`src/rtl/tank_turn_ctrl.sv`:
```
// rtl/tank_turn_ctrl.sv - turn sequencing and game state for a two-tank artillery game
//
// Purpose:
//    Holds both tanks' x positions, aim angles and scores and runs the turn
//    sequence IDLE -> AIM -> LAUNCH -> FLIGHT -> SWAP -> AIM (or OVER).
//    A shot is offered to the projectile block over shot_valid/shot_ready,
//    then the block waits for shot_done/shot_hit.
//    Optional feature macro: TURN_TIMEOUT_EN (AIM-state turn timeout of
//    TURN_CYCLES cycles; without it AIM waits indefinitely).
//
// Ports:
//    clk, reset                         clock, asynchronous active-low reset
//    left_x, right_x                    move pulses for the active tank
//    left_aim, right_aim                angle down/up pulses
//    shoot_in                           fire pulse
//    new_game                           restart strobe (overrides all events)
//    shot_ready, shot_done, shot_hit    projectile block handshake/result
//    shot_valid, shot_x, shot_angle,
//    shot_dir                           shot offer and its payload
//    p0_x, p1_x, p0_angle, p1_angle,
//    p0_score, p1_score                 per-player state
//    active_player, game_over, winner   turn and game status
module tank_turn_ctrl #(
   parameter int X_INIT0     = 2,
   parameter int X_INIT1     = 13,
   parameter int ANGLE_MAX   = 7,
   parameter int MOVE_BUDGET = 3,
   parameter int WIN_SCORE   = 5,
   parameter int TURN_CYCLES = 1000
) (
   input  logic       clk,
   input  logic       reset,
   input  logic       left_x,
   input  logic       right_x,
   input  logic       left_aim,
   input  logic       right_aim,
   input  logic       shoot_in,
   input  logic       new_game,
   input  logic       shot_ready,
   input  logic       shot_done,
   input  logic       shot_hit,
   output logic       shot_valid,
   output logic [3:0] shot_x,
   output logic [2:0] shot_angle,
   output logic       shot_dir,
   output logic [3:0] p0_x,
   output logic [3:0] p1_x,
   output logic [2:0] p0_angle,
   output logic [2:0] p1_angle,
   output logic [2:0] p0_score,
   output logic [2:0] p1_score,
   output logic       active_player,
   output logic       game_over,
   output logic       winner
);

   localparam logic [3:0] X0     = 4'(X_INIT0);
   localparam logic [3:0] X1     = 4'(X_INIT1);
   localparam logic [2:0] ANG0   = 3'(ANGLE_MAX / 2);
   localparam logic [2:0] AMAX   = 3'(ANGLE_MAX);
   localparam logic [2:0] BUDGET = 3'(MOVE_BUDGET);
   localparam logic [2:0] WIN    = 3'(WIN_SCORE);

   typedef enum logic [2:0] {IDLE, AIM, LAUNCH, FLIGHT, SWAP, OVER} state_t;

   state_t     state, state_d;
   logic [2:0] moves_left, moves_left_d;
   logic       shot_valid_d, shot_dir_d, active_d, game_over_d, winner_d;
   logic [3:0] shot_x_d, p0_x_d, p1_x_d;
   logic [2:0] shot_angle_d, p0_angle_d, p1_angle_d, p0_score_d, p1_score_d;

   // Active/opponent views so the move/aim/score logic is written once.
   logic [3:0] act_x, opp_x, move_x;
   logic [2:0] act_angle, act_score, aim_angle, score_inc;
   logic       move_ok;

   assign act_x     = active_player ? p1_x : p0_x;
   assign opp_x     = active_player ? p0_x : p1_x;
   assign act_angle = active_player ? p1_angle : p0_angle;
   assign act_score = active_player ? p1_score : p0_score;

   // A move is legal only if it stays on the 0..15 field and does not land
   // on the opponent; the budget is checked separately.
   assign move_x  = left_x ? (act_x - 4'd1) : (act_x + 4'd1);
   assign move_ok = left_x ? ((act_x != 4'd0)  && (move_x != opp_x))
                           : ((act_x != 4'd15) && (move_x != opp_x));

   assign aim_angle = right_aim ? ((act_angle == AMAX) ? act_angle : act_angle + 3'd1)
                                : ((act_angle == 3'd0) ? act_angle : act_angle - 3'd1);

   assign score_inc = (act_score == 3'd7) ? act_score : act_score + 3'd1;

`ifdef TURN_TIMEOUT_EN
   localparam int TCW = (TURN_CYCLES > 2) ? $clog2(TURN_CYCLES) : 1;
   localparam logic [TCW-1:0] TC_LAST = TCW'(TURN_CYCLES - 1);

   logic [TCW-1:0] turn_cnt;

   // Counts cycles spent in AIM; any entry into AIM (including a new_game
   // restart while already in AIM) starts again from zero.
   always_ff @(posedge clk or negedge reset) begin
      if (!reset) begin
         turn_cnt <= '0;
      end else if (state == AIM && state_d == AIM && !new_game) begin
         turn_cnt <= turn_cnt + 1'b1;
      end else begin
         turn_cnt <= '0;
      end
   end
`endif

   always_comb begin
      state_d      = state;
      moves_left_d = moves_left;
      shot_valid_d = shot_valid;
      shot_x_d     = shot_x;
      shot_angle_d = shot_angle;
      shot_dir_d   = shot_dir;
      p0_x_d       = p0_x;
      p1_x_d       = p1_x;
      p0_angle_d   = p0_angle;
      p1_angle_d   = p1_angle;
      p0_score_d   = p0_score;
      p1_score_d   = p1_score;
      active_d     = active_player;
      game_over_d  = game_over;
      winner_d     = winner;

      case (state)
         IDLE: ;
         AIM: begin
            if (shoot_in) begin
               state_d      = LAUNCH;
               shot_valid_d = 1'b1;
               shot_x_d     = act_x;
               shot_angle_d = act_angle;
               shot_dir_d   = active_player;
`ifdef TURN_TIMEOUT_EN
            end else if (turn_cnt == TC_LAST) begin
               state_d = SWAP;
`endif
            end else if (left_x || right_x) begin
               // Any move pulse claims the cycle; aim pulses are dropped and
               // left+right together does nothing.
               if ((left_x != right_x) && (moves_left != 3'd0) && move_ok) begin
                  if (active_player) p1_x_d = move_x;
                  else               p0_x_d = move_x;
                  moves_left_d = moves_left - 3'd1;
               end
            end else if (left_aim != right_aim) begin
               if (active_player) p1_angle_d = aim_angle;
               else               p0_angle_d = aim_angle;
            end
         end
         LAUNCH: begin
            if (shot_ready) begin
               shot_valid_d = 1'b0;
               state_d      = FLIGHT;
            end
         end
         FLIGHT: begin
            if (shot_done) begin
               state_d = SWAP;
               if (shot_hit) begin
                  if (active_player) p1_score_d = score_inc;
                  else               p0_score_d = score_inc;
                  if (score_inc == WIN) begin
                     state_d     = OVER;
                     game_over_d = 1'b1;
                     winner_d    = active_player;
                  end
               end
            end
         end
         SWAP: begin
            active_d     = ~active_player;
            moves_left_d = BUDGET;
            state_d      = AIM;
         end
         OVER: ;
         default: state_d = IDLE;
      endcase

      if (new_game) begin
         state_d      = AIM;
         moves_left_d = BUDGET;
         shot_valid_d = 1'b0;
         shot_x_d     = 4'd0;
         shot_angle_d = 3'd0;
         shot_dir_d   = 1'b0;
         p0_x_d       = X0;
         p1_x_d       = X1;
         p0_angle_d   = ANG0;
         p1_angle_d   = ANG0;
         p0_score_d   = 3'd0;
         p1_score_d   = 3'd0;
         active_d     = 1'b0;
         game_over_d  = 1'b0;
         winner_d     = 1'b0;
      end
   end

   always_ff @(posedge clk or negedge reset) begin
      if (!reset) begin
         state         <= IDLE;
         moves_left    <= BUDGET;
         shot_valid    <= 1'b0;
         shot_x        <= 4'd0;
         shot_angle    <= 3'd0;
         shot_dir      <= 1'b0;
         p0_x          <= X0;
         p1_x          <= X1;
         p0_angle      <= ANG0;
         p1_angle      <= ANG0;
         p0_score      <= 3'd0;
         p1_score      <= 3'd0;
         active_player <= 1'b0;
         game_over     <= 1'b0;
         winner        <= 1'b0;
      end else begin
         state         <= state_d;
         moves_left    <= moves_left_d;
         shot_valid    <= shot_valid_d;
         shot_x        <= shot_x_d;
         shot_angle    <= shot_angle_d;
         shot_dir      <= shot_dir_d;
         p0_x          <= p0_x_d;
         p1_x          <= p1_x_d;
         p0_angle      <= p0_angle_d;
         p1_angle      <= p1_angle_d;
         p0_score      <= p0_score_d;
         p1_score      <= p1_score_d;
         active_player <= active_d;
         game_over     <= game_over_d;
         winner        <= winner_d;
      end
   end

endmodule

```
`config.mk`:
```
export PLATFORM = asap7
export DESIGN_NAME = tank_turn_ctrl
export DESIGN_NICKNAME = d
export VERILOG_FILES = /design/src/rtl/tank_turn_ctrl.sv
export SDC_FILE = /design/constraint.sdc
export NUM_CORES = 1
export LEC_CHECK = 0
export ABC_AREA = 1
export BUFFER_PORTS_ARGS = -buffer_cell BUFx3_ASAP7_75t_R
export CAP_MARGIN = 20
export CORE_ASPECT_RATIO = 0.7
export CORE_MARGIN = 2.5
export CORE_UTILIZATION = 53
export CORNER = TC
export DETAILED_ROUTE_END_ITERATION = 10
export PLACE_DENSITY = 0.79
export SLEW_MARGIN = 20
export SYNTH_ARGS = -nofsm -noshare
export SYNTH_HDL_FRONTEND = slang
export SYNTH_SLANG_ARGS = --single-unit
```
`constraint.sdc`:
```
# times in ps, capacitances in fF
create_clock -name clk -period 370 [get_ports clk]
set_input_delay 18.5 -clock clk [delete_from_list [all_inputs] [get_ports clk]]
set_output_delay 18.5 -clock clk [all_outputs]
set_load 1 [all_outputs]
```
# After elaboration in Yosys (flattened, before gate mapping)

Index checks and enable logic that the tools add are counted.

Flip-flop bits (word level): 38
Bits of input ports: 11
Output and inout port bits: 32
Word-level logic and storage cells: 159

$add $sub $neg: 6
Equal/unequal tests: 22
Multiplexer cells: 81
Bitwise operators: 1
Reduce and logical (&&, ||, !) cells: 34

Operator list:

| operator              | number |
|---|---|
| $mux W3               | 39 |
| $mux W4               | 18 |
| $reduce_bool A2 Y1    | 11 |
| $mux W1               | 21 |
| $reduce_and A4 Y1     | 5 |
| $reduce_and A5 Y1     | 4 |
| $ne A3 B3 Y1 const B  | 6 |
| $eq A3 B3 Y1 const B  | 5 |
| $pmux W3 S5           | 1 |
| $reduce_bool A3 Y1    | 3 |
| $add A3 B1 Y3 const B | 2 |
| $eq A3 B2 Y1 const B  | 2 |
| $logic_not A3 Y1      | 2 |
| $pmux W3 S2           | 1 |
| $sub A3 B1 Y3 const B | 2 |
| $add A4 B1 Y4 const B | 1 |
| $logic_and A1 B1 Y1   | 4 |
| $ne A2 B1 Y1 const B  | 2 |
| $ne A2 B2 Y1 const B  | 2 |
| $ne A4 B4 Y1          | 1 |
| $ne A4 B4 Y1 const B  | 1 |
| $reduce_bool A4 Y1    | 1 |
| $sub A4 B1 Y4 const B | 1 |
| $eq A3 B1 Y1 const B  | 1 |
| other kinds (7)       | 8 |

# Logic depth before layout (Yosys ltp)

Gate-level depths: netlist of the first run.

Word-level depth: 12
Depth in mapped cells: 17

# Least setup slack after synthesis of the first run

Ideal clock, no wire load.

Path type: reg2reg
Start point: reg active_player
End point: reg p1_x[0]
Data arrival time: 404.2 ps
Data required time: 347.1 ps
Path slack: -57.1 ps
Cell stages (with the launch flop): 15
Cells stage by stage: DFFASRHQNx1 BUFx12f NAND2x1 NAND2x2 INVx1 FAx1 INVx1 OR3x1 AND3x1 NAND2x1 AOI21x1 AOI21x1 OAI21x1 OAI21x1 NAND2x2

Cells in the longest elaborated chain, start to end: 9
Elaborated cells between the ends (all ways): 21

Ends and longest elaborated chain:

| item                                                                  | line        | source |
|---|---|---|
| from (decl)                                                           | 52          | `output logic active_player,` |
| from (signal assigned)                                                | 233         | `active_player <= active_d;` |
| $mux W4                                                               | 77          | `assign act_x = active_player ? p1_x : p0_x;` |
| $add A4 B1 Y4 / $sub A4 B1 Y4 (equally long branches)                 | 84          | `assign move_x = left_x ? (act_x - 4'd1) : (act_x + 4'd1);` |
| $mux W4                                                               | 84          |  |
| $ne A4 B4 Y1 / $mux W4 (equally long branches)                        | 85, 86, 146 |  |
| $logic_and A1 B1 Y1 (tied with other cells)                           | 86          | `: ((act_x != 4'd15) && (move_x != opp_x));` |
| $mux W1 / $mux W4 (equally long branches)                             | 85, 142     |  |
| $logic_and A1 B1 Y1 / $mux W4 (equally long branches)                 | 145, 132    |  |
| $reduce_bool A2 Y1 (no source line) / $mux W4 (equally long branches) | -           |  |
| $reduce_and A5 Y1 (no source line) / $mux W4 (equally long branches)  | -           |  |
| to (signal assigned)                                                  | 228         | `p1_x <= p1_x_d;` |
| to (decl)                                                             | 47          | `output logic [3:0] p1_x,` |

Parallel ways exist; a longest one is shown, timed or not. The select of a mux whose other input is x is not followed.
A chain may end at the register's enable or synchronous reset.

# Worst setup path in the final report of the first run

Ends and elaborated chain as after synthesis.

==> results of run 1 <==
[cell families after synthesis]
kind of cell | Yosys count
fa+ha+maj | 1
flops | 38
compound gates | 80
other cells | 1
xor+xnor | 9
buf+inv | 77
simple gates | 120
[per-stage QoR]
| stage | instances | instance area [um^2] | TNS [ps] | setup WS (ps) |
|---|---|---|---|---|
| 6_report | 493 | 51.21 | -605.0 | -56.96 |
| 5_1_grt | 493 | 51.21 | -729.4 | -68.01 |
| 4_1_cts | 488 | 50.78 | -524.7 | -48.58 |
| 3_5_place_dp | 470 | 49.37 | -492.3 | -45.56 |
| 3_3_place_gp | 470 | 49.37 | -384.3 | -36.00 |
| 2_1_floorplan | 363 | 43.16 | -524.6 | -53.10 |
[synthesized netlist by cell type]
cell type and instances:
AO221x1 1, OA211x2 2, AO32x1 3, BUFx6f 1, XNOR2x2 1, NAND3x1 13
INVx8 1, INVx2 1, AND2x2 9, XOR2x2 8, TIEHIx1 1, OR2x2 1
AOI22x1 1, FAx1 1, INVx1 65, NAND2x1 32, AOI21x1 7, NOR3x1 2
NAND2x2 15, OR3x1 6, NOR2x2 2, INVx4 1, OAI21x1 20, NOR2x1 26
BUFx2 6, AND3x1 12, AND4x1 2, DFFASRHQNx1 38, AO21x1 26, BUFx12f 2
OA21x2 15, AO22x1 5
[state kept, by name, summed over array words and instances, names as in the netlist]
| register | cells |
|---|---|
| p0_score | 3 |
| p1_score | 3 |
| p0_x | 4 |
| p1_x | 4 |
| winner | 1 |
| p0_angle | 3 |
| moves_left | 3 |
| active_player | 1 |
| shot_valid | 1 |
| shot_x | 4 |
| game_over | 1 |
| shot_dir | 1 |
| shot_angle | 3 |
| state | 3 |
| p1_angle | 3 |
[layout make-up]
type                       instances  area, um^2
clock inverter                     3      0.2479
multi-input combinational        210       22.86
timing repair buffer              79       6.998
inverter                          68       3.149
clock buffer                       5      0.3645
fill                             425       22.72
tie                               38       1.662
sequential                        38       14.41
tap                               52       1.516
[what timing repair did]
item                                    4_1_cts  5_1_grt
hold buffers                                  5        1
endpoints found under the setup margin       11       11
setup buffers                                 5        4
gates cloned                                  0        0
pin swaps                                     3        5
endpoints found under the hold margin        39        1
[critical path, stage by stage, from the launching register on]
cell and delay [ps]:
DFFASRHQNx1 72, BUFx6f 30, INVx8 10, NAND2x2 11, NAND2x2 17, INVx4 10, FAx1 49, INVx1 27
OR3x1 34, AND3x1 18, NAND2x1 17, INVx1 14, OAI21x1 10, OAI21x1 14, AOI21x1 16, BUFx6f 25
NAND3x1 16, NAND2x2 13
[power breakdown]
part / leakage [nW] / switching [mW] / internal [mW]
Clock: 0.622 / 0.0460 / 0.0179
Sequential: 6.12 / 0.0290 / 0.148
Combinational: 31.2 / 0.281 / 0.252
[metal layers]
layer,vias up,global-route usage,part of all wire
M5,0,0.01483,0.038
M4,33,0.02170,0.11
M7,-,0,0
M2,1720,0.1292,0.39
M6,0,0,0
M3,205,0.1050,0.46
M1,1220,-,-
[path summary, 6_finish.rpt]
path	startpoint	endpoint	slack, ps	cells after the start
max	active_player	p1_x[0]	-57	17
min	reset	p0_angle[0]	5	4
max reg2reg	active_player	p1_x[0]	-57	17
min reg2reg	shot_x[1]	shot_x[1]	65	2
max in group asynchronous	reset	moves_left[2]	266	5
min in group clk	right_aim	p0_angle[2]	12	5
==> results.cfg, run 1 <==
[routing]
via_per_inst = 6.446
drt_iter0_drc = 57
final_antenna_net_count = 0
post-route-drc-count = 0
wl_per_cell_um = 1.822
wl_m3_um = 414
drt-m2-wl_um = 349
vias = 3178
first_pass_iters = 2
routed_wl_um = 898
dr_wl_m4_um = 99

[timing]
fin_skew_ps = 6.012
worst_pin_slew_ps = 132.0
hold_viol = 0
rsz0062_at_grt = true
relSlewSlack = 0.5875
fin_ws_ps = -56.96
fmax_ghz = 2.342
final.min_clock_period_ps = 427.0
setup_viol = 11
fin_crit_sh = 1.154
slew_violations = 0
hold_slack_ps = 5.134

[floorplan]
start_util = 0.5605
die_h_um = 12.40
core_area_um2 = 73.92
die_w_um = 15.57
die_area_um2 = 193.0
ios = 43
fp-row-count = 26

[synthesis]
synth.distinct_cells = 32
yosysSeqAreaShare = 0.3476
avgSynthCellArea_um2 = 0.1271
synth_compound_area_frac = 0.2048
yosysTopAreaCell = DFFASRHQNx1
synth_top_area_share = 0.3476
synthAdderAreaFrac = 0.004926
synth_area_leaders = DFFASRHQNx1 (35%), INVx1 (6.9%), NAND2x1 (6.8%)
synth_xor_area_frac = 0.03483
syn_area_um2 = 41.44
synth_comb_area_leader = simple AND/OR/NAND/NOR gates
ys_warn_count = 1
syn_inst = 326
synth_simple_gate_area_share = 0.3044
ys_seq_elements = 38

[setup_path]
cp_data_required_time_ps = 407
critical_path_class = flop to flop
worstPathArrival_ps = 464
path_max_fanout = 8
end_kind = flop
start_kind = flop

[placement]
io_buffer_count = 42
place_congestion = 0.5574
dp_hpwl_um = 706

[power_and_ir_drop]
power_mw = 0.7737
powerDensity_mw_per_mm2 = 15110
power.leakage_nw = 37.90
irDropWorstVdd_mv = 5.554

[clock_network]
clock_latency_ps = 56
cts_sinks = 38
path_clk_slew_ps = 42
clk_path_buf_depth = 2
htree_levels = 2
cts_buffers = 5
cts_root_buf = BUFx2
ctsResizeCount = 0
cts_tree = built

[grt]
grt_max_degree = 29
grt_pass1_vias = 2846
grt_pass1_wl_um = 1405
grt_usage = 0.05571
grt-ovfl-total = 0

[run_status]
violations = negative setup slack
status = finished, violations left

[finish]
mostFrequentLayoutCells = BUFx3 (70), INVx1 (64), DFFASRHQNx1 (38), TIEHIx1 (38), NAND2x1 (30)
drive_above_1_share = 0.3311
final_core_util = 0.6927
syn_to_final_growth_pct = 23.58
n_antenna_cell = 0
final_common_cell = BUFx3
fin_nets = 452

[worst_hold_path]
hold_class = primary input to asynchronous set/reset pin

[flow_run]
drv_cap = 0
Note: power is estimated with default switching activity, not from simulation.
==> run 2, diff against run 1 <==
--- a/config.mk
+++ b/config.mk
@@ -10,10 +10,11 @@
 export CAP_MARGIN = 20
 export CORE_ASPECT_RATIO = 0.7
 export CORE_MARGIN = 2.5
-export CORE_UTILIZATION = 53
+export CORE_UTILIZATION = 55
 export CORNER = TC
 export DETAILED_ROUTE_END_ITERATION = 10
-export PLACE_DENSITY = 0.79
+export PLACE_DENSITY = 0.78
+export SKIP_CTS_REPAIR_TIMING = 1
 export SLEW_MARGIN = 20
 export SYNTH_ARGS = -nofsm -noshare
 export SYNTH_HDL_FRONTEND = slang
==> constraint.sdc (replaced) <==
# times in ps, capacitances in fF
create_clock -name clk -period 440 [get_ports clk]
set_input_delay 22 -clock clk [delete_from_list [all_inputs] [get_ports clk]]
set_output_delay 22 -clock clk [all_outputs]
set_load 1 [all_outputs]
==> run 2 against run 1 <==
The flow now finishes without violations. Wire length rose by 1.2%. Total power fell by 17%. Cell count down 1.8%. Sequential share of layout area grew 0.19 points. Die area is 2.3% lower. Clock-buffer cell count increased by 2. Maximum frequency shrank 1.8%. Non-clock buffer count is 9 lower. First-iteration DRC count rose by 11%. Design area is 0.66% lower. Critical path depth is the same. Critical path type unchanged.
==> results.cfg, run 2 (synthesized netlist as in run 1, its figures left out) <==
[worst_hold_path]
hold_class = primary input to flop
min_from = shoot_in

[timing]
fin_crit_sh = 0.9877
hold_slack_ps = 5.518
fin_skew_ps = 5.947
setup_viol = 0
slew_violations = 0
relSlewSlack = 0.5255
fin_ws_ps = 5.396
worst_pin_slew_ps = 151.8
hold_viol = 0
final.min_clock_period_ps = 434.6
rsz0062_at_grt = true
fmax_ghz = 2.301

[run_status]
status = complete, no violations

[finish]
mostFrequentLayoutCells = INVx1 (64), BUFx3 (63), DFFASRHQNx1 (38), TIEHIx1 (38), NAND2x1 (31)
syn_to_final_growth_pct = 22.77
final_cell_area_um2 = 50.87
multi_input_area_um2 = 23.07
final_core_util = 0.7026
drive_above_1_share = 0.3194
fin_nets = 443
nFillCells = 401
regArea_um2 = 14.41
reg_top3 = p0_x x4, p1_x x4, shot_x x4
n_antenna_cell = 0
final_common_cell = INVx1

[setup_path]
path_max_fanout = 8
start_kind = flop
cp_data_required_time_ps = 479
worstPathArrival_ps = 473
startpoint = active_player
end_kind = flop
critical_path_class = flop to flop
reg2reg_slack_ps = 5
r2r-start = active_player

[power_and_ir_drop]
p_int_mw = 0.3461
share_seq_of_total_power = 0.233
power_frac_clock = 0.105
powerDensity_mw_per_mm2 = 12650
swShare = 0.4621
p_comb_frac = 0.662
irDropWorstVdd_mv = 4.923
power.leakage_nw = 37.61
switchingPower_mw = 0.2974

[grt]
grt_max_degree = 39
grt_pass1_vias = 2671
grt_usage = 0.05596
grt-ovfl-total = 0
grt_pass1_wl_um = 1361

[clock_network]
path_clk_slew_ps = 41
clk_path_buf_depth = 2
cts_root_buf = BUFx2
cts_buffers = 5
clock_latency_ps = 56
cts_tree = built
htree_levels = 2
cts_sinks = 38

[routing]
drt_iter0_drc = 63
post-route-drc-count = 0
final_antenna_net_count = 0
first_pass_iters = 2
via_per_inst = 6.537
wl_per_cell_um = 1.878
routed_wl_um = 909
vias = 3164

[floorplan]
die_h_um = 12.26
core_area_um2 = 72.40
die_area_um2 = 188.5
start_util = 0.5723
die_w_um = 15.37
ios = 43
fp-row-count = 26

[placement]
dp_worst_setup_slack_ps = -13.23
place_congestion = 0.5732
place_area_um2 = 47.81
dp_hpwl_um = 694.6
io_buffer_count = 42

[flow_run]
drv_cap = 0
[run 2: changes by cell type in the layout (fill, tap and decap cells not counted), moves of 2 or more]
cell / delta
INVx3: -2
NAND3x2: +2
BUFx3: -7
BUFx2: -2
NAND3x1: -2
[run 2: layout make-up]
type	count	area share
multi-input cells	210	0.4534
flip-flops and latches	38	0.2832
repair buffers	70	0.1227
inverters	68	0.06191
tie cells	38	0.03267
well taps	52	0.02981
clock buffers	7	0.01462
clock inverters	1	0.001720
[run 2: metal layers]
metal,track usage,up-vias,wire (um)
M1,-,1201,-
M2,0.1391,1717,351
M3,0.09856,206,405
M4,0.01593,40,102
M5,0.01974,0,50
M6,0,0,0
M7,0,-,0
[run 2: critical path, cell delays in order, from the launching register on]
cell and delay [ps]:
DFFASRHQNx1 72, BUFx6f 31, INVx8 11, NAND2x2 11, NAND2x2 19, INVx4 11, FAx1 50, INVx1 27
OR3x1 33, AND3x1 17, NAND2x1 15, INVx1 13, OAI21x1 10, OAI21x1 14, AOI21x1 16, BUFx6f 31
NAND3x1 18, NAND2x2 12
[run 2: worst paths after layout]
kind	endpoint	cells after the start
min in group asynchronous	moves_left[2]	4
hold reg to reg	state[1]	1
hold / removal	shot_angle[0]	3
max in group asynchronous	p1_score[0]	5
setup reg to reg	p0_x[1]	17
setup / recovery	p0_x[1]	17
[run 2: stage by stage]
stage | TNS (ps) | cells | power (mW)
finish | 0 | 484 | 0.6435
global route | -71.44 | 484 | 0.6687
CTS | -131.9 | 463 | 0.6141
detailed placement | -99.26 | 455 | 0.5484
global placement | -38.73 | 455 | 0.5429
floorplan | 0 | 363 | 0.4721
[run 2: power by group through the flow]
stage | combinational (mW) | sequential, mW | clock, mW
finish | 0.426 | 0.150 | 0.0675
global route | 0.446 | 0.152 | 0.0703
CTS | 0.397 | 0.149 | 0.0677
detailed placement | 0.396 | 0.153 | 0
global placement | 0.391 | 0.152 | 0
floorplan | 0.323 | 0.149 | 0
